This design was run with modified .lib files in place of the original ASAP7 PDK's. Gate delays, capacitances and power were changed (see the excerpt below), so these are not the results of the original ASAP7. The PDK's .lef, .gds and wire RC files are unchanged.

<file path="src/rtl/game_pkg.sv">
// Shared types and constants for the lab4 game controller front-end.
// Direction/state enums plus button-to-direction helpers.
package game_pkg;

  typedef enum logic [2:0] {
    DIR_NONE,
    DIR_UP,
    DIR_DOWN,
    DIR_LEFT,
    DIR_RIGHT
  } dir_t;

  typedef enum logic [1:0] {
    IDLE,
    ISSUE,
    WAIT_DONE,
    RELEASE
  } move_state_t;

  localparam int DEBOUNCE_DEFAULT = 500_000;
  localparam int REPEAT_DEFAULT   = 25_000_000;

  // Button vector bit order: 0 up, 1 down, 2 left, 3 right.
  function automatic dir_t pick_dir(input logic [3:0] ev);
    dir_t d;
    if (ev[0])      d = DIR_UP;
    else if (ev[1]) d = DIR_DOWN;
    else if (ev[2]) d = DIR_LEFT;
    else if (ev[3]) d = DIR_RIGHT;
    else            d = DIR_NONE;
    return d;
  endfunction

  function automatic logic [3:0] dir_mask(input dir_t d);
    logic [3:0] m;
    m = 4'b0000;
    unique case (d)
      DIR_UP:    m = 4'b0001;
      DIR_DOWN:  m = 4'b0010;
      DIR_LEFT:  m = 4'b0100;
      DIR_RIGHT: m = 4'b1000;
      default:   m = 4'b0000;
    endcase
    return m;
  endfunction

endpackage

</file>
<file path="src/rtl/button_debouncer.sv">
// One button path: 2-flop synchronizer, debounce counter and
// one-cycle press event on the debounced 0->1 transition.
module button_debouncer
  import game_pkg::*;
#(
  parameter int DEBOUNCE_CYCLES = DEBOUNCE_DEFAULT
) (
  input  logic clk,
  input  logic reset,
  input  logic btn_n,
  output logic level,
  output logic press
);

  localparam int W = $clog2(DEBOUNCE_CYCLES + 1);
  localparam logic [W-1:0] LAST = W'(DEBOUNCE_CYCLES - 1);

  logic         sync1;
  logic         sync2;
  logic         level_d;
  logic [W-1:0] cnt;

  // Bring the raw pin into clk, inverted so 1 means pressed.
  always_ff @(posedge clk or posedge reset) begin
    if (reset) begin
      sync1 <= 1'b0;
      sync2 <= 1'b0;
    end else begin
      sync1 <= ~btn_n;
      sync2 <= sync1;
    end
  end

  // Accept a new level only after DEBOUNCE_CYCLES mismatching samples.
  always_ff @(posedge clk or posedge reset) begin
    if (reset) begin
      level <= 1'b0;
      cnt   <= '0;
    end else if (sync2 == level) begin
      cnt <= '0;
    end else if (cnt == LAST) begin
      level <= ~level;
      cnt   <= '0;
    end else begin
      cnt <= cnt + 1'b1;
    end
  end

  // Registered rising-edge detect of the debounced level.
  always_ff @(posedge clk or posedge reset) begin
    if (reset) begin
      level_d <= 1'b0;
      press   <= 1'b0;
    end else begin
      level_d <= level;
      press   <= level & ~level_d;
    end
  end

endmodule

</file>
<file path="src/rtl/move_cmd_encoder.sv">
// Button front-end: debounce, arbitrate, issue one move per press.
// Optional auto-repeat while held: define MOVE_AUTO_REPEAT_EN.
module move_cmd_encoder
  import game_pkg::*;
#(
  parameter int DEBOUNCE_CYCLES = DEBOUNCE_DEFAULT,
  parameter int REPEAT_CYCLES   = REPEAT_DEFAULT
) (
  input  logic clk,
  input  logic reset,
  input  logic btn_up_n,
  input  logic btn_down_n,
  input  logic btn_left_n,
  input  logic btn_right_n,
  input  logic game_over,
  input  logic move_done,
  output logic up,
  output logic down,
  output logic left,
  output logic right,
  output logic busy
);

  logic [3:0]  lvl;
  logic [3:0]  prs;
  logic [3:0]  btn_n;
  move_state_t state;
  move_state_t state_nx;
  dir_t        dir;
  dir_t        dir_nx;
  logic        rpt_fire;

  assign btn_n = {btn_right_n, btn_left_n, btn_down_n, btn_up_n};

  for (genvar i = 0; i < 4; i++) begin : g_btn
    button_debouncer #(
      .DEBOUNCE_CYCLES(DEBOUNCE_CYCLES)
    ) u_deb (
      .clk   (clk),
      .reset (reset),
      .btn_n (btn_n[i]),
      .level (lvl[i]),
      .press (prs[i])
    );
  end

`ifdef MOVE_AUTO_REPEAT_EN
  localparam int RW = $clog2(REPEAT_CYCLES + 1);
  localparam logic [RW-1:0] RLAST = RW'(REPEAT_CYCLES - 1);

  logic [RW-1:0] rpt_cnt;
  logic          rpt_stop;
  logic          hold_ok;

  assign hold_ok  = (lvl == dir_mask(dir)) && !game_over && !rpt_stop;
  assign rpt_fire = (state == RELEASE) && hold_ok && (rpt_cnt == RLAST);

  // Hold timer; any disturbance stops repeating until the next release.
  always_ff @(posedge clk or posedge reset) begin
    if (reset) begin
      rpt_cnt  <= '0;
      rpt_stop <= 1'b0;
    end else if (state != RELEASE) begin
      rpt_cnt  <= '0;
      rpt_stop <= 1'b0;
    end else if (!hold_ok) begin
      rpt_cnt  <= '0;
      rpt_stop <= 1'b1;
    end else if (rpt_fire) begin
      rpt_cnt <= '0;
    end else begin
      rpt_cnt <= rpt_cnt + 1'b1;
    end
  end
`else
  logic unused_repeat;
  assign unused_repeat = (REPEAT_CYCLES > 0);
  assign rpt_fire = 1'b0;
`endif

  // Next-state, arbitration and direction latch.
  always_comb begin
    state_nx = state;
    dir_nx   = dir;
    unique case (state)
      IDLE: begin
        if (|prs && !game_over) begin
          state_nx = ISSUE;
          dir_nx   = pick_dir(prs);
        end
      end
      ISSUE: state_nx = WAIT_DONE;
      WAIT_DONE: begin
        if (move_done || game_over) state_nx = RELEASE;
      end
      RELEASE: begin
        if (lvl == 4'b0000) begin
          state_nx = IDLE;
          dir_nx   = DIR_NONE;
        end else if (rpt_fire) begin
          state_nx = ISSUE;
        end
      end
      default: begin
        state_nx = IDLE;
        dir_nx   = DIR_NONE;
      end
    endcase
  end

  // State and latched direction registers.
  always_ff @(posedge clk or posedge reset) begin
    if (reset) begin
      state <= IDLE;
      dir   <= DIR_NONE;
    end else begin
      state <= state_nx;
      dir   <= dir_nx;
    end
  end

  // Registered outputs decoded from the upcoming state and direction.
  always_ff @(posedge clk or posedge reset) begin
    if (reset) begin
      up    <= 1'b0;
      down  <= 1'b0;
      left  <= 1'b0;
      right <= 1'b0;
      busy  <= 1'b0;
    end else begin
      up    <= (state_nx == ISSUE) && (dir_nx == DIR_UP);
      down  <= (state_nx == ISSUE) && (dir_nx == DIR_DOWN);
      left  <= (state_nx == ISSUE) && (dir_nx == DIR_LEFT);
      right <= (state_nx == ISSUE) && (dir_nx == DIR_RIGHT);
      busy  <= (state_nx == ISSUE) || (state_nx == WAIT_DONE);
    end
  end

endmodule
</file>
<file path="config.mk">
export PLATFORM = asap7
export DESIGN_NAME = move_cmd_encoder
export DESIGN_NICKNAME = d
export VERILOG_FILES = /design/src/rtl/game_pkg.sv /design/src/rtl/button_debouncer.sv /design/src/rtl/move_cmd_encoder.sv
export SDC_FILE = /design/constraint.sdc
export NUM_CORES = 1
export LEC_CHECK = 0
export CAP_MARGIN = 20
export CORE_MARGIN = 1
export CORE_UTILIZATION = 25
export CORNER = TC
export DETAILED_ROUTE_END_ITERATION = 10
export DONT_BUFFER_PORTS = 1
export PLACE_DENSITY = 0.45
export SLEW_MARGIN = 5
export SYNTH_ARGS = -nofsm -noshare
export SYNTH_HDL_FRONTEND = slang
export SYNTH_SLANG_ARGS = --single-unit
export TC_NLDM_LIB_FILES = /design/modified/asap7sc7p5t_AO_RVT_TT_nldm_211120.lib /design/modified/asap7sc7p5t_INVBUF_RVT_TT_nldm_220122.lib /design/modified/asap7sc7p5t_OA_RVT_TT_nldm_211120.lib /design/modified/asap7sc7p5t_SIMPLE_RVT_TT_nldm_211120.lib /design/modified/asap7sc7p5t_SEQ_RVT_TT_nldm_220123.lib
</file>
<file path="constraint.sdc">
# times in ps, capacitances in fF
create_clock -name clk -period 897 [get_ports clk]
set_input_delay 269.1 -clock clk [delete_from_list [all_inputs] [get_ports clk]]
set_output_delay 269.1 -clock clk [all_outputs]
set_load 1 [all_outputs]
</file>
<file path="asap7_excerpts/config.mk">
# Some lines of asap7/config.mk
# A value set with ?= is a default, which the design's own settings replace.
export DONT_USE_CELLS          = *x1p*_ASAP7* *xp*_ASAP7*
export DONT_USE_CELLS          += SDF* ICG*
export PLACE_DENSITY ?= 0.60
export MIN_ROUTING_LAYER       ?= M2
export MIN_CLK_ROUTING_LAYER   ?= M4
export MAX_ROUTING_LAYER       ?= M7
</file>
<file path="asap7_excerpts/tech.lef">
# Some lines of asap7/lef/asap7_tech_1x_201209.lef
LAYER M2
  TYPE ROUTING ;
  DIRECTION HORIZONTAL ;
  WIDTH 0.018 ;
  PITCH 0.045 0.036 ;
END M2
LAYER M3
  TYPE ROUTING ;
  DIRECTION VERTICAL ;
  PITCH 0.036 ;
  WIDTH 0.018 ;
END M3
LAYER M4
  TYPE ROUTING ;
  DIRECTION HORIZONTAL ;
  PITCH 0.048 ;
  WIDTH 0.024 ;
END M4
LAYER M5
  TYPE ROUTING ;
  DIRECTION VERTICAL ;
  PITCH 0.048 ;
  WIDTH 0.024 ;
END M5
LAYER M6
  TYPE ROUTING ;
  DIRECTION HORIZONTAL ;
  PITCH 0.064 ;
  WIDTH 0.032 ;
END M6
LAYER M7
  TYPE ROUTING ;
  DIRECTION VERTICAL ;
  PITCH 0.064 ;
  WIDTH 0.032 ;
  TYPE ROUTING ;
  DIRECTION VERTICAL ;
END M7
# Some lines of asap7/lef/asap7sc7p5t_28_R_1x_220121a.lef
SITE asap7sc7p5t
  CLASS CORE ;
  SIZE 0.054 BY 0.270 ;
END asap7sc7p5t
</file>
<file path="asap7_excerpts/setRC.tcl">
# Some lines of asap7/setRC.tcl
# kohm/um and fF/um, for estimates until the routed wires are extracted.
set_layer_rc -layer M2 -resistance 4.62311E-02 -capacitance 1.84542E-01
set_layer_rc -layer M3 -resistance 3.63251E-02 -capacitance 1.53955E-01
set_layer_rc -layer M4 -resistance 2.03083E-02 -capacitance 1.89434E-01
set_layer_rc -layer M5 -resistance 1.93005E-02 -capacitance 1.71593E-01
set_layer_rc -layer M6 -resistance 1.18619E-02 -capacitance 1.76146E-01
set_layer_rc -layer M7 -resistance 1.25311E-02 -capacitance 1.47030E-01
set_wire_rc -signal -resistance 3.23151E-02 -capacitance 1.73323E-01
set_wire_rc -clock -resistance 5.13971E-02 -capacitance 1.44549E-01
</file>
<file path="asap7_excerpts/modified/cells.lib">
/* Modified .lib (not the original ASAP7 values) */
/* Excerpt of the modified library that the flow read. It holds, for a selection of cell families,
   the type with the most total area after synthesis of run 1. It also covers part of the worst
   setup path after layout of run 1. Delay tables are given for some arcs of that path, cut to the
   rows and columns near its slews and loads. Further tables are examples, with their first few
   index points only. All files have the units and conditions of the first. Everything else is left
   out. */
/* /design/modified/asap7sc7p5t_AO_RVT_TT_nldm_211120.lib (modified) */
library (asap7sc7p5t_AO_RVT_TT_nldm_211120) {
  delay_model : table_lookup;
  capacitive_load_unit (1,ff);
  leakage_power_unit : "1pW";
  time_unit : "1ps";
  voltage_unit : "1V";
  nom_voltage : 0.7;
  lu_table_template (delay_template_7x7_x1) {
    variable_1 : input_net_transition;
    variable_2 : total_output_net_capacitance;
  }
  cell (AOI21x1_ASAP7_75t_R) {
    area : 0.11664;
    leakage_power () {
      value : 64.7491;
    }
    pin (Y) {
      direction : output;
      function : "(!A1 * !B) + (!A2 * !B)";
      max_capacitance : 23.04;
      timing () {
        related_pin : "A1";
        timing_sense : negative_unate;
        timing_type : combinational;
        cell_rise (delay_template_7x7_x1) {
          index_1 ("5, 10");
          index_2 ("0.36, 0.72");
          values ( \
            "9.86879, 11.7144", \
            "11.3752, 13.2032" \
          );
        }
      }
    }
    pin (A1) {
      direction : input;
      capacitance : 1.29052;
      rise_capacitance : 1.27464;
      fall_capacitance : 1.29052;
    }
    pin (A2) {
      direction : input;
      capacitance : 1.11742;
      rise_capacitance : 1.11742;
      fall_capacitance : 1.11646;
    }
    pin (B) {
      direction : input;
      capacitance : 1.31587;
      rise_capacitance : 1.31587;
      fall_capacitance : 1.31358;
    }
  }
}
/* /design/modified/asap7sc7p5t_INVBUF_RVT_TT_nldm_220122.lib (modified) */
library (asap7sc7p5t_INVBUF_RVT_TT_nldm_211120) {
  lu_table_template (delay_template_7x7_x1) {
    variable_1 : input_net_transition;
    variable_2 : total_output_net_capacitance;
  }
  cell (BUFx2_ASAP7_75t_R) {
    area : 0.0729;
    leakage_power () {
      value : 60.0274;
    }
    pin (Y) {
      direction : output;
      function : "A";
      max_capacitance : 92.16;
      timing () {
        related_pin : "A";
        timing_sense : positive_unate;
        timing_type : combinational;
        cell_rise (delay_template_7x7_x1) {
          index_1 ("5, 10, 20");
          index_2 ("1.44, 2.88");
          values ( \
            "24.1661, 28.8975", \
            "26.7029, 31.3349", \
            "31.3129, 35.9761" \
          );
        }
      }
    }
    pin (A) {
      direction : input;
      capacitance : 0.518251;
      rise_capacitance : 0.518251;
      fall_capacitance : 0.518203;
    }
  }
  cell (INVx1_ASAP7_75t_R) {
    area : 0.04374;
    leakage_power () {
      value : 26.091;
    }
    pin (Y) {
      direction : output;
      function : "!A";
      max_capacitance : 46.08;
      timing () {
        related_pin : "A";
        timing_sense : negative_unate;
        timing_type : combinational;
        cell_rise (delay_template_7x7_x1) {
          index_1 ("20, 40, 80");
          index_2 ("0.72, 1.44");
          values ( \
            "18.2013, 23.9717", \
            "24.6331, 32.4968", \
            "33.1016, 44.1536" \
          );
        }
      }
    }
    pin (A) {
      direction : input;
      capacitance : 0.750113;
      rise_capacitance : 0.750113;
      fall_capacitance : 0.749773;
    }
  }
}
/* /design/modified/asap7sc7p5t_OA_RVT_TT_nldm_211120.lib (modified) */
library (asap7sc7p5t_OA_RVT_TT_nldm_211120) {
  lu_table_template (delay_template_7x7_x1) {
    variable_1 : input_net_transition;
    variable_2 : total_output_net_capacitance;
  }
  cell (OAI21x1_ASAP7_75t_R) {
    area : 0.11664;
    leakage_power () {
      value : 78.4476;
    }
    pin (Y) {
      direction : output;
      function : "(!A1 * !A2) + (!B)";
      max_capacitance : 46.08;
      timing () {
        related_pin : "A1";
        timing_sense : negative_unate;
        timing_type : combinational;
        cell_rise (delay_template_7x7_x1) {
          index_1 ("5, 10");
          index_2 ("0.72, 1.44, 2.88");
          values ( \
            "10.5382, 13.445, 19.2139", \
            "12.0856, 15.0215, 20.8269" \
          );
        }
      }
    }
    pin (A1) {
      direction : input;
      capacitance : 1.36825;
      rise_capacitance : 1.36825;
      fall_capacitance : 1.34937;
    }
    pin (A2) {
      direction : input;
      capacitance : 1.17157;
      rise_capacitance : 1.17157;
      fall_capacitance : 1.17148;
    }
    pin (B) {
      direction : input;
      capacitance : 1.53835;
      rise_capacitance : 1.53572;
      fall_capacitance : 1.53835;
    }
  }
}
/* /design/modified/asap7sc7p5t_SIMPLE_RVT_TT_nldm_211120.lib (modified) */
library (asap7sc7p5t_SIMPLE_RVT_TT_nldm_211120) {
  lu_table_template (delay_template_7x7_x1) {
    variable_1 : input_net_transition;
    variable_2 : total_output_net_capacitance;
  }
  power_lut_template (power_template_7x7_x1) {
    variable_1 : input_transition_time;
    variable_2 : total_output_net_capacitance;
  }
  cell (AND3x1_ASAP7_75t_R) {
    area : 0.08748;
    leakage_power () {
      value : 83.6308;
    }
    pin (Y) {
      direction : output;
      function : "(A * B * C)";
      max_capacitance : 46.08;
      timing () {
        related_pin : "A";
        timing_sense : positive_unate;
        timing_type : combinational;
        cell_rise (delay_template_7x7_x1) {
          index_1 ("5, 10, 20");
          index_2 ("0.72, 1.44");
          values ( \
            "30.6645, 35.9598", \
            "32.4786, 37.8402", \
            "36.4911, 41.6986" \
          );
        }
      }
      internal_power () {
        related_pin : "C";
        rise_power (power_template_7x7_x1) {
          index_1 ("5, 10, 20");
          index_2 ("0.72, 1.44, 2.88");
          values ( \
            "0.135571, 0.141485, 0.147841", \
            "0.131113, 0.136756, 0.14315", \
            "0.124541, 0.12966, 0.132837" \
          );
        }
      }
    }
    pin (A) {
      direction : input;
      capacitance : 0.55437;
      rise_capacitance : 0.553756;
      fall_capacitance : 0.55437;
    }
    pin (B) {
      direction : input;
      capacitance : 0.519834;
      rise_capacitance : 0.519834;
      fall_capacitance : 0.508635;
    }
    pin (C) {
      direction : input;
      capacitance : 0.519153;
      rise_capacitance : 0.519153;
      fall_capacitance : 0.50692;
    }
  }
  cell (NAND2x1_ASAP7_75t_R) {
    area : 0.08748;
    leakage_power () {
      value : 45.6178;
    }
    pin (Y) {
      direction : output;
      function : "(!A) + (!B)";
      max_capacitance : 46.08;
      timing () {
        related_pin : "A";
        timing_sense : negative_unate;
        timing_type : combinational;
        cell_rise (delay_template_7x7_x1) {
          index_1 ("5, 10, 20");
          index_2 ("0.72, 1.44, 2.88");
          values ( \
            "13.8015, 17.7439, 25.4333", \
            "16.083, 20.1548, 27.8185", \
            "20.9484, 24.9435, 32.7022" \
          );
        }
      }
    }
    pin (A) {
      direction : input;
      capacitance : 0.990183;
      rise_capacitance : 0.990183;
      fall_capacitance : 0.953971;
    }
    pin (B) {
      direction : input;
      capacitance : 0.990331;
      rise_capacitance : 0.988843;
      fall_capacitance : 0.990331;
    }
  }
  cell (NOR3x1_ASAP7_75t_R) {
    area : 0.16038;
    leakage_power () {
      value : 59.0222;
    }
    pin (Y) {
      direction : output;
      function : "(!A * !B * !C)";
      max_capacitance : 46.08;
      timing () {
        related_pin : "A";
        timing_sense : negative_unate;
        timing_type : combinational;
        cell_rise (delay_template_7x7_x1) {
          index_1 ("5, 10, 20");
          index_2 ("0.72, 1.44, 2.88");
          values ( \
            "13.1036, 17.3761, 25.6752", \
            "15.0294, 19.4204, 27.6579", \
            "18.4569, 23.5065, 31.7792" \
          );
        }
      }
    }
    pin (A) {
      direction : input;
      capacitance : 1.25005;
      rise_capacitance : 1.25005;
      fall_capacitance : 1.24712;
    }
    pin (B) {
      direction : input;
      capacitance : 1.2143;
      rise_capacitance : 1.16562;
      fall_capacitance : 1.2143;
    }
    pin (C) {
      direction : input;
      capacitance : 1.17344;
      rise_capacitance : 1.11962;
      fall_capacitance : 1.17344;
    }
  }
  cell (OR3x1_ASAP7_75t_R) {
    area : 0.08748;
    leakage_power () {
      value : 49.3933;
    }
    pin (Y) {
      direction : output;
      function : "(A) + (B) + (C)";
      max_capacitance : 46.08;
      timing () {
        related_pin : "A";
        timing_sense : positive_unate;
        timing_type : combinational;
        cell_rise (delay_template_7x7_x1) {
          index_1 ("5, 10, 20");
          index_2 ("0.72, 1.44");
          values ( \
            "12.7725, 15.7104", \
            "14.3812, 17.3135", \
            "17.1412, 20.0806" \
          );
        }
      }
      internal_power () {
        related_pin : "C";
        rise_power (power_template_7x7_x1) {
          index_1 ("5, 10, 20");
          index_2 ("0.72, 1.44, 2.88");
          values ( \
            "0.150694, 0.156998, 0.162438", \
            "0.145137, 0.151325, 0.157752", \
            "0.139354, 0.144193, 0.14948" \
          );
        }
      }
    }
    pin (A) {
      direction : input;
      capacitance : 0.632915;
      rise_capacitance : 0.632915;
      fall_capacitance : 0.630671;
    }
    pin (B) {
      direction : input;
      capacitance : 0.591776;
      rise_capacitance : 0.579665;
      fall_capacitance : 0.591776;
    }
    pin (C) {
      direction : input;
      capacitance : 0.592082;
      rise_capacitance : 0.578841;
      fall_capacitance : 0.592082;
    }
  }
  cell (TIEHIx1_ASAP7_75t_R) {
    area : 0.04374;
    leakage_power () {
      value : 0.5261;
    }
    pin (H) {
      direction : output;
      function : "1";
    }
  }
  cell (XOR2x2_ASAP7_75t_R) {
    area : 0.16038;
    leakage_power () {
      value : 167.506;
    }
    pin (Y) {
      direction : output;
      function : "(A * !B) + (!A * B)";
      max_capacitance : 92.16;
      timing () {
        related_pin : "A";
        timing_sense : positive_unate;
        timing_type : combinational;
        when : "!B";
        cell_rise (delay_template_7x7_x1) {
          index_1 ("5, 10");
          index_2 ("1.44, 2.88, 5.76");
          values ( \
            "28.2207, 33.0068, 41.2094", \
            "29.6986, 34.4814, 42.6839" \
          );
        }
      }
    }
    pin (A) {
      direction : input;
      capacitance : 1.30759;
      rise_capacitance : 1.19159;
      fall_capacitance : 1.30759;
    }
    pin (B) {
      direction : input;
      capacitance : 1.38028;
      rise_capacitance : 1.38028;
      fall_capacitance : 1.36936;
    }
  }
}
/* /design/modified/asap7sc7p5t_SEQ_RVT_TT_nldm_220123.lib (modified) */
library (asap7sc7p5t_SEQ_RVT_TT_nldm_220123) {
  lu_table_template (delay_template_7x7) {
    variable_1 : input_net_transition;
    variable_2 : total_output_net_capacitance;
  }
  power_lut_template (passive_power_template_7x1) {
    variable_1 : input_transition_time;
  }
  cell (DFFASRHQNx1_ASAP7_75t_R) {
    area : 0.37908;
    leakage_power () {
      value : 161.591;
    }
    pin (QN) {
      direction : output;
      function : "IQN";
      max_capacitance : 46.08;
      timing () {
        related_pin : "CLK";
        timing_sense : non_unate;
        timing_type : rising_edge;
        cell_fall (delay_template_7x7) {
          index_1 ("10, 20, 40");
          index_2 ("0.72, 1.44, 2.88");
          values ( \
            "90.7667, 100.561, 115.828", \
            "96.4071, 106.204, 121.474", \
            "105.913, 115.722, 130.996" \
          );
        }
      }
    }
    pin (CLK) {
      direction : input;
      capacitance : 0.476786;
      rise_capacitance : 0.476786;
      fall_capacitance : 0.474929;
      internal_power () {
        when : "(!D * !RESETN * !SETN * !QN)";
        rise_power (passive_power_template_7x1) {
          index_1 ("5, 10");
          values ( \
            "0.245653, 0.242979" \
          );
        }
      }
    }
    pin (D) {
      direction : input;
      capacitance : 0.578529;
      rise_capacitance : 0.578529;
      fall_capacitance : 0.575518;
    }
    pin (RESETN) {
      direction : input;
      capacitance : 0.761984;
      rise_capacitance : 0.761984;
      fall_capacitance : 0.759444;
    }
    pin (SETN) {
      direction : input;
      capacitance : 1.11183;
      rise_capacitance : 1.10956;
      fall_capacitance : 1.11183;
    }
    ff (IQN,IQNN) {
      clear : "!SETN";
      clocked_on : "CLK";
      next_state : "!D";
      preset : "!RESETN";
    }
  }
}
</file>
Results with the modified .lib:
# ---- Cells and area after synthesis of run 1, for the excerpt's cell types
# lib_cell n total_area_um2
set synth_cell_usage {}
lappend synth_cell_usage {DFFASRHQNx1 103 39.045}
lappend synth_cell_usage {OR3x1 42 3.674}
lappend synth_cell_usage {AND3x1 40 3.499}
lappend synth_cell_usage {NAND2x1 40 3.499}
lappend synth_cell_usage {OAI21x1 30 3.499}
lappend synth_cell_usage {INVx1 49 2.143}
lappend synth_cell_usage {XOR2x2 10 1.604}
lappend synth_cell_usage {BUFx2 19 1.385}
lappend synth_cell_usage {NOR3x1 4 0.642}
lappend synth_cell_usage {AOI21x1 3 0.350}
lappend synth_cell_usage {TIEHIx1 1 0.044}
lappend synth_cell_usage {{types not in the excerpt (20)} 132 14.580}
lappend synth_cell_usage {total 473 73.964}

# ---- Cell delays on the worst setup path of the routed design of run 1
# Loads are pin plus wire capacitance. Wire resistance can move a delay away from a plain table lookup.
dict set report layout_launch {
  path_type {flip-flop to output port}
  launch_clk_at_ps 97.3
}
# lib_cell pins edges input_wire_delay_ps in_slew_ps fanout load_fF arc_delay_ps
set layout_arcs {}
lappend layout_arcs {DFFASRHQNx1 CLK->QN rise->fall 0.0 39.8 1 0.92 108.5}
lappend layout_arcs {INVx1 A->Y fall->rise 0.1 38.0 1 1.13 28.3}
dict set report layout_capture {
  arrival_time_ps 234.3
  required_ps 627.9
  setup_slack_ps 393.6
}

Results with the modified .lib:
==> run summary, run 1 <==
Final design utilization - 28.2%
Cell area power density - 2140 nW/um^2
Status - completed
Slowest cell on crit path - DFFASRHQNx1
Distinct cell type count after synthesis - 31
CTS Buf Count - 9
Clock sink count - 103
Area growth syn-to-layout - 11.5%
Max-cap violations - 0
Fill cell count - 1,312
Hold path endpoint - g_btn[2].u_deb.sync2
Min Clock Period, post-route - 503 ps
Sw frac - 32.6%
Post-CTS Hold Fix Bufs - 0
Initial Util - 25.3%
Ant diodes - 0
Crit Reg-Reg Endpoint - g_btn[3].u_deb.cnt[13]
Synth top area cells - DFFASRHQNx1 (53%), OR3x1 (5.0%), AND3x1 (4.7%), NAND2x1 (4.7%), OAI21x1 (4.7%)
Avg Inst Size Synth - 0.156 sq um
Cell count of the worst reg-to-reg path - 4
Clk buf depth - 2
Critical Path, Cell by Cell - INVx1
Multi-input gate area in the final layout - 30.7 sq um
TritonCTS clock tree - built
Hold path depth - 1
Vias/cell - 6.50
Critical path type - reg2out
TritonRoute pass-1 iters - 3
Core Region - 292 sq um
Die H - 19.2 um
Ys Warns - 1
Register clock-pin slew on the reported worst setup and hold paths - 42 ps
Top Layer Used - M5
FP Rows - 63
Post-layout net count - 572
Worst clock skew - 6.98 ps
Largest stage delay, worst path - 109 ps
Routed wl M3 - 599 um
Flop pwr share - 42.5%
Mean routed wirelength per cell - 1.71 um
M2 WL - 517 um
Cell Area, Placed - 80.2 sq um
CP max FO - 1
Element type at the critical path start - flip-flop
Buf/Inv on CP - 1
Setup crit end kind - primary output
Hold_sp - g_btn[2].u_deb.sync1
Post-Syn Instances - 473
Synth Cell Area - 74.0 sq um
Hold WC Path Type - reg2reg
Fin. max-slew vios - 0
Full die area - 369 sq um
Fmax - 1990 MHz
Worst vdd ir - 0.947 mV
Flops & latches, synth - 103
RSZ-0062 raised after global routing - false
Final period util - 56.1%
Logic pwr share - 7.5%
Sequential cell area fraction in the yosys report - 52.8%
Skew-Pair Late Insertion Delay - 99 ps
Dpl hpwl - 806 um
Routed length on M4 - 55 um
Largest net degree at the start of global routing - 62
Share of cells above drive strength 1 - 17.6%
NetSw - 0.0575 mW
First-pass GRT wire length - 2.01 mm
Post-cts sizing count - 0
GRT Overall Usage - 4.13%
Internal - 0.119 mW
Setup-failing EPs final - 0
Die Wd - 19.2 um
Routed via count - 4,520
Slew margin rel. - 28.3%
Postcts setup bufs - 0
Count of final hold-check violations - 0
R2R setup slack - 445 ps
Leak - 30.1 nW
Remaining DRCs - 0
GP Congestion - 0.541
Post-Route WL - 1.19 mm
Storage cell area - 39.0 sq um
Area leader, netlist - DFFASRHQNx1
Initial drt markers - 130
Worst path arrival time - 234 ps
Critical Path RT - 628 ps
Setup tns final - 0 ps
Worst-margin pin slew - 229 ps
Clock root buffer master - BUFx4
Clk pwr share - 50.1%
Fin area - 82.5 sq um
H-tree depth - 3
I/O Pins - 13
Worst r2r src - g_btn[3].u_deb.cnt[0]
Vias in the first global route - 4,265
Post-synth top area share - 52.8%
Final ANT Viol Nets - 0
Port Buf Inserts - 0
Largest delay share family, worst path - flip-flops
Overflow after GRT - 0
[routing by layer]
metal / global-route usage, % / up-vias
M3: 8.42 / 107
M6: 0 / 0
M4: 1.62 / 10
M1: - / 1717
M2: 9.24 / 2686
M5: 0.904 / 0
M7: 0 / -
[how the worst max path moves through the flow]
stage                                   endpoint  slack [ps]  cells past startpoint  start
final                                      right         394                      1  right
after global placement    g_btn[0].u_deb.cnt[17]         427                      2  reset
after floorplan                             busy         196                      1  reset
after global routing                          up         376                      1     up
after detailed placement  g_btn[0].u_deb.cnt[15]         422                      2  reset
after CTS                                  right         386                      1  right
[layout make-up]
cell class                 instances  area share [%]
multi-input combinational        297            37.2
clock buffer                      14            2.55
tie                              103            5.46
sequential                       103            47.3
timing repair buffer               1           0.106
clock inverter                     2           0.194
tap                              126            4.46
inverter                          49            2.65
[state kept, by name, summed over array words and instances (netlist names)]
| name | count |
|---|---|
| g_btn.u_deb.sync1 | 4 |
| down | 1 |
| g_btn.u_deb.cnt | 76 |
| up | 1 |
| g_btn.u_deb.press | 4 |
| g_btn.u_deb.sync2 | 4 |
| busy | 1 |
| state | 2 |
| right | 1 |
| g_btn.u_deb.level | 4 |
| g_btn.u_deb.level_d | 4 |
| left | 1 |
[through the flow]
stage,hold slack (ps),setup slack [ps],power (mW),cells
finish,78.8,394,0.176,695
global route,84.5,376,0.184,695
CTS,82.2,386,0.179,695
detailed placement,85.0,422,0.0909,679
global placement,84.4,427,0.0907,679
floorplan,83.9,196,0.0898,575
[kinds of logic (layout without fill, tap and decap cells)]
| family | after synthesis | after routing | share of synthesized area, % |
|---|---|---|---|
| XOR/XNOR | 16 | 16 | 3.47 |
| flip-flops | 103 | 103 | 52.8 |
| buffers and inverters | 72 | 66 | 5.64 |
| AO/OA/AOI/OAI | 59 | 59 | 9.70 |
| AND/OR/NAND/NOR | 222 | 222 | 28.3 |
| other | 1 | 103 | 0.0591 |
[cell usage after synthesis, drive strengths merged]
master,n
AND2,21
AND3,40
AND4,10
AND5,2
AO21,2
AO31,1
AO32,1
AOI21,3
BUF,23
DFFASRHQN,103
INV,49
NAND2,40
NOR2,7
NOR3,4
OA21,5
OA211,14
OA31,3
OAI21,30
OR2,14
OR3,42
OR4,28
OR5,14
TIEHI,1
XNOR2,6
XOR2,10
[placed cells by master, fill, tap and decap left out, drive strengths merged]
| cell | instances |
|---|---|
| DFFASRHQN | 103 |
| TIEHI | 103 |
| INV | 51 |
| OR3 | 42 |
| NAND2 | 40 |
| AND3 | 40 |
| OAI21 | 30 |
| OR4 | 28 |
| AND2 | 21 |
| BUF | 15 |
| OR5 | 14 |
| OA211 | 14 |
| OR2 | 14 |
| XOR2 | 10 |
| AND4 | 10 |
| NOR2 | 7 |
| XNOR2 | 6 |
| OA21 | 5 |
| NOR3 | 4 |
| AOI21 | 3 |
| OA31 | 3 |
| AND5 | 2 |
| AO21 | 2 |
| AO31 | 1 |
| AO32 | 1 |
[power groups by stage]
stage | Combinational (mW) | Sequential [mW] | Clock [mW]
2_1_floorplan | 0.0123 | 0.0776 | 0
3_3_place_gp | 0.0131 | 0.0777 | 0
3_5_place_dp | 0.0132 | 0.0777 | 0
4_1_cts | 0.0132 | 0.0748 | 0.0910
5_1_grt | 0.0143 | 0.0750 | 0.0950
6_report | 0.0131 | 0.0748 | 0.0882
Power figures use the tool's default switching activity.
==> run 2, diff against run 1 <==
clock period = 490 ps   (was 897 ps; I/O delays follow)
Results with the modified .lib:
==> run summary, run 2 (synthesized netlist as in run 1, its figures left out) <==
Status - completed
Routed via count - 4,544 (+0.53%)
GRT Overall Usage - 4.02% (-0.12 points)
Final period util - 85.8%
Fin area - 83.0 sq um (+0.65%)
Area growth syn-to-layout - 12.2%
Full die area - 369 sq um (unchanged)
Total power - 0.318 mW (+80%)
Core Region - 292 sq um (unchanged)
Remaining DRCs - 0 (unchanged)
Initial drt markers - 154 (+18%)
Critical path type - reg2reg
Worst clock skew - 7.26 ps (+0.274 ps)
Logic pwr share - 8.1% (+0.6 points)
Setup crit end kind - flip-flop
Fin. max-slew vios - 0 (unchanged)
Skew-Pair Late Insertion Delay - 99 ps (about the same)
Port Buf Inserts - 0 (unchanged)
Post-CTS Hold Fix Bufs - 0 (unchanged)
Max-cap violations - 0 (unchanged)
Share of cells above drive strength 1 - 18.4% (+0.86 points)
Slowest cell on crit path - DFFASRHQNx1
TritonCTS clock tree - built
I/O Pins - 13 (unchanged)
Vias in the first global route - 4,197 (-1.6%)
Clock sink count - 103 (unchanged)
Min Clock Period, post-route - 421 ps
NetSw - 0.107 mW (+86%)
Die Wd - 19.2 um (unchanged)
Count of final hold-check violations - 0 (unchanged)
Element type at the critical path start - flip-flop
Hold WC Path Type - in2reg
RSZ-0062 raised after global routing - false
Post-layout net count - 579 (+1.2%)
Cell Area, Placed - 80.9 sq um (+0.91%)
Fill cell count - 1,296 (-1.2%)
Fmax - 2380 MHz
First-pass GRT wire length - 1.95 mm (-2.6%)
Flop pwr share - 43.0% (+0.5 points)
Worst vdd ir - 0.989 mV (+4.4%)
Biggest register - g_btn.u_deb.cnt
Vias/cell - 6.48 (-0.33%)
Critical Path, Cell by Cell - OR5x1 > OR3x1 > OAI21x1 > AND4x2
Register clock-pin slew on the reported worst setup and hold paths - 43 ps (about the same)
CTS Buf Count - 9 (unchanged)
Final ANT Viol Nets - 0 (unchanged)
FP Rows - 63 (unchanged)
Multi-input gate area in the final layout - 30.7 sq um (unchanged)
Slew margin rel. - 40.0% (+12 points)
Sw frac - 33.6% (+0.96 points)
Clock root buffer master - BUFx4
Worst-margin pin slew - 192 ps (-37.6 ps)
Most frequent cells in the layout - DFFASRHQNx1 (103), TIEHIx1 (103), INVx1 (48), OR3x1 (42)
H-tree depth - 3 (unchanged)
Worst path arrival time - 489 ps (+255 ps)
CP max FO - 16 (+15)
TritonRoute pass-1 iters - 3 (unchanged)
GP Congestion - 0.554 (+2.4%)
Clk buf depth - 2 (unchanged)
Largest net degree at the start of global routing - 49 (-21%)
Post-Route WL - 1.18 mm (-0.76%)
Leak - 30.7 nW (+1.7%)
Storage cell area - 39.0 sq um (unchanged)
Max reg flops - 76 (unchanged)
Setup-failing EPs final - 0 (unchanged)
Critical Path RT - 559 ps (-69 ps)
Post-cts sizing count - 0 (unchanged)
Postcts setup bufs - 0 (unchanged)
Internal - 0.211 mW (+78%)
Ant diodes - 0 (unchanged)
Setup tns final - 0 ps (unchanged)
Mean routed wirelength per cell - 1.68 um (-1.6%)
Overflow after GRT - 0 (unchanged)
Die H - 19.2 um (unchanged)
Clk pwr share - 48.9% (-1.2 points)
Cell area power density - 3830 nW/um^2 (+79%)
Initial Util - 25.3% (unchanged)
Largest stage delay, worst path - 131 ps (+23 ps)
Dpl hpwl - 802 um (-0.50%)
[run 2: worst paths after layout]
kind	end	start	depth (start not counted)	slack, ps
hold / removal	g_btn[3].u_deb.sync1	btn_right_n	1	16
setup reg to reg	g_btn[1].u_deb.cnt[15]	g_btn[1].u_deb.cnt[2]	4	69
setup / recovery	g_btn[1].u_deb.cnt[15]	g_btn[1].u_deb.cnt[2]	4	69
hold reg to reg	g_btn[3].u_deb.sync2	g_btn[3].u_deb.sync1	1	76
min in group asynchronous	g_btn[3].u_deb.sync1	reset	1	25
max in group asynchronous	g_btn[1].u_deb.cnt[7]	reset	2	314
[run 2: critical path: cells and delay by family (launching register included)]
family / cells / cell delay, ps
compound gates: 1 / 30
flops: 1 / 131
simple gates: 3 / 222
[run 2: routing by layer]
metal / GRT usage [%] / vias up / wire length, um
M4: 0.961 / 21 / 57
M5: 1.47 / 0 / 28
M7: 0 / - / 0
M2: 9.59 / 2646 / 518
M3: 7.72 / 147 / 575
M1: - / 1730 / -
M6: 0 / 0 / 0
[run 2: cell type report]
type                    count  share of cell area [%]
clock buffers              11                    2.16
tie cells                 103                    5.43
repair buffers              8                   0.984
multi-input cells         297                    37.0
well taps                 126                    4.43
flip-flops and latches    103                    47.0
inverters                  49                    2.63
clock inverters             4                   0.334
[run 2: through the flow]
stage | hold slack (ps) | cells | utilization (%) | setup WS (ps)
floorplan | 83.9 | 575 | - | 77.8
global placement | 85.1 | 686 | 27.7 | 78.7
detailed placement | 84.7 | 686 | 27.7 | 70.2
CTS | 11.7 | 701 | 28.4 | 67.4
global route | 7.69 | 701 | 28.4 | 59.0
finish | 16.2 | 701 | 28.4 | 69.5
[run 2: power groups by stage]
stage	logic, mW	registers, mW	clock network (mW)
2_1_floorplan	0.0224	0.142	0
3_3_place_gp	0.0256	0.142	0
3_5_place_dp	0.0256	0.142	0
4_1_cts	0.0257	0.136	0.160
5_1_grt	0.0277	0.137	0.167
6_report	0.0257	0.136	0.155
==> run 3, diff against run 2 <==
CELL_PAD_IN_SITES_DETAIL_PLACEMENT = 1   (was default)
CELL_PAD_IN_SITES_GLOBAL_PLACEMENT = 1   (was default)
PLACE_DENSITY = 0.5   (was 0.45)
Results with the modified .lib:
==> run summary, run 3 (synthesized netlist as in run 1, its figures left out) <==
Area growth syn-to-layout - 11.3%
Full die area - 369 sq um (unchanged)
Clk buf depth - 2 (unchanged)
Post-Route WL - 1.28 mm (+8.4%)
Worst path arrival time - 490 ps (about the same)
Register clock-pin slew on the reported worst setup and hold paths - 48 ps (+5 ps)
Worst hold margin - 12.7 ps (-3.48 ps)
Final period util - 84.6% (-1.2 points)
Critical Path RT - 565 ps (+6 ps)
Most frequent cells in the layout - DFFASRHQNx1 (103), TIEHIx1 (103), INVx1 (48), OR3x1 (42)
RSZ-0062 raised after global routing - false
Die H - 19.2 um (unchanged)
Setup WS post-layout - 75.3 ps (+5.82 ps)
Biggest register - g_btn.u_deb.cnt
Leak - 30.2 nW (-1.4%)
Setup crit end kind - flip-flop
Post-cts sizing count - 0 (unchanged)
Status - completed
Max-cap violations - 0 (unchanged)
CP max FO - 12 (-4)
Die Wd - 19.2 um (unchanged)
Hold path endpoint - g_btn[2].u_deb.sync1
Overflow after GRT - 0 (unchanged)
Postcts setup bufs - 0 (unchanged)
Cell Area, Placed - 80.8 sq um (-0.11%)
Clock root buffer master - BUFx4
FP Rows - 63 (unchanged)
Slew margin rel. - 48.5% (+8.5 points)
Setup tns final - 0 ps (unchanged)
Initial Util - 25.3% (unchanged)
Mean routed wirelength per cell - 1.83 um (+8.5%)
Largest net degree at the start of global routing - 39 (-20%)
TritonRoute pass-1 iters - 2 (-1)
Clock sink count - 103 (unchanged)
I/O Pins - 13 (unchanged)
Fmax - 2410 MHz (+1.4%)
Post-CTS Hold Fix Bufs - 0 (unchanged)
Worst vdd ir - 0.990 mV (+0.16%)
CTS Buf Count - 9 (unchanged)
GRT Overall Usage - 4.44% (+0.42 points)
Dpl ws - 87.9 ps (+17.8 ps)
Dpl hpwl - 897 um (+12%)
Count of final hold-check violations - 0 (unchanged)
Storage cell area - 39.0 sq um (unchanged)
Remaining DRCs - 0 (unchanged)
Multi-input gate area in the final layout - 30.7 sq um (unchanged)
H-tree depth - 3 (unchanged)
Setup-failing EPs final - 0 (unchanged)
Hold WC Path Type - in2reg
Final design utilization - 28.2% (-0.23 points)
Cell area power density - 3550 nW/um^2 (-7.3%)
TritonCTS clock tree - built
Layout Cells excl Fill - 700 (-0.14%)
R2R setup slack - 75 ps (+6 ps)
Share of cells above drive strength 1 - 18.3% (-0.14 points)
Element type at the critical path start - flip-flop
Post-layout net count - 578 (-0.17%)
Critical path type - reg2reg
Ant diodes - 0 (unchanged)
Vias/cell - 6.45 (-0.52%)
GP Congestion - 0.524 (-5.4%)
# placed instances - 685 (-0.15%)
Final ANT Viol Nets - 0 (unchanged)
Crit Reg-Reg Endpoint - g_btn[2].u_deb.cnt[14]
Worst r2r src - g_btn[2].u_deb.cnt[0]
Fin area - 82.3 sq um (-0.81%)
Core Region - 292 sq um (unchanged)
Hold_sp - btn_left_n
Skew-Pair Late Insertion Delay - 102 ps (+3 ps)
Vias in the first global route - 4,336 (+3.3%)
First-pass GRT wire length - 2.13 mm (+9.1%)
Max reg flops - 76 (unchanged)
Worst clock skew - 9.33 ps (+2.07 ps)
Worst-margin pin slew - 165 ps (-27.2 ps)
Port Buf Inserts - 0 (unchanged)
Min Clock Period, post-route - 415 ps (-5.82 ps)
Routed via count - 4,514 (-0.66%)
Fin. max-slew vios - 0 (unchanged)
Fill cell count - 1,492 (+15%)
Initial drt markers - 170 (+10%)
Cell count of the worst reg-to-reg path - 4 (unchanged)
Hold path depth - 1 (unchanged)
Launch point of the critical path - g_btn[2].u_deb.cnt[0]
Total power - 0.292 mW (-8.1%)
[run 3: power breakdown]
group	internal (mW)	switching, mW
registers	0.133	0.00428
logic	0.00865	0.0161
clock network	0.0365	0.0938
[run 3: worst max-delay path by stage]
stage,to,cells after the start
after floorplan,g_btn[1].u_deb.cnt[15],7
after global placement,g_btn[0].u_deb.cnt[18],4
after detailed placement,g_btn[0].u_deb.cnt[18],4
after CTS,g_btn[2].u_deb.cnt[14],4
after global routing,g_btn[2].u_deb.cnt[14],4
final,g_btn[2].u_deb.cnt[14],4
[run 3: layout make-up]
class,count,share of cell area [%]
multi-input cells,297,37.3
well taps,126,4.46
clock inverters,6,0.691
repair buffers,7,0.885
inverters,49,2.66
flip-flops and latches,103,47.4
clock buffers,9,1.12
tie cells,103,5.47
[run 3: critical path, cell delays in order (launching register included)]
cell	delay [ps]
DFFASRHQNx1	148
OR5x1	93
NOR3x1	61
AND3x1	54
OA211x2	29
[run 3: per-layer routing]
metal | track usage (%) | wire length [um] | part of all wire [%] | up-vias
M7 | 0 | 0 | 0 | -
M6 | 0 | 0 | 0 | 0
M5 | 1.52 | 27 | 2.1 | 0
M4 | 1.07 | 49 | 3.8 | 19
M3 | 8.67 | 629 | 49 | 102
M2 | 10.5 | 573 | 45 | 2665
M1 | - | - | - | 1728
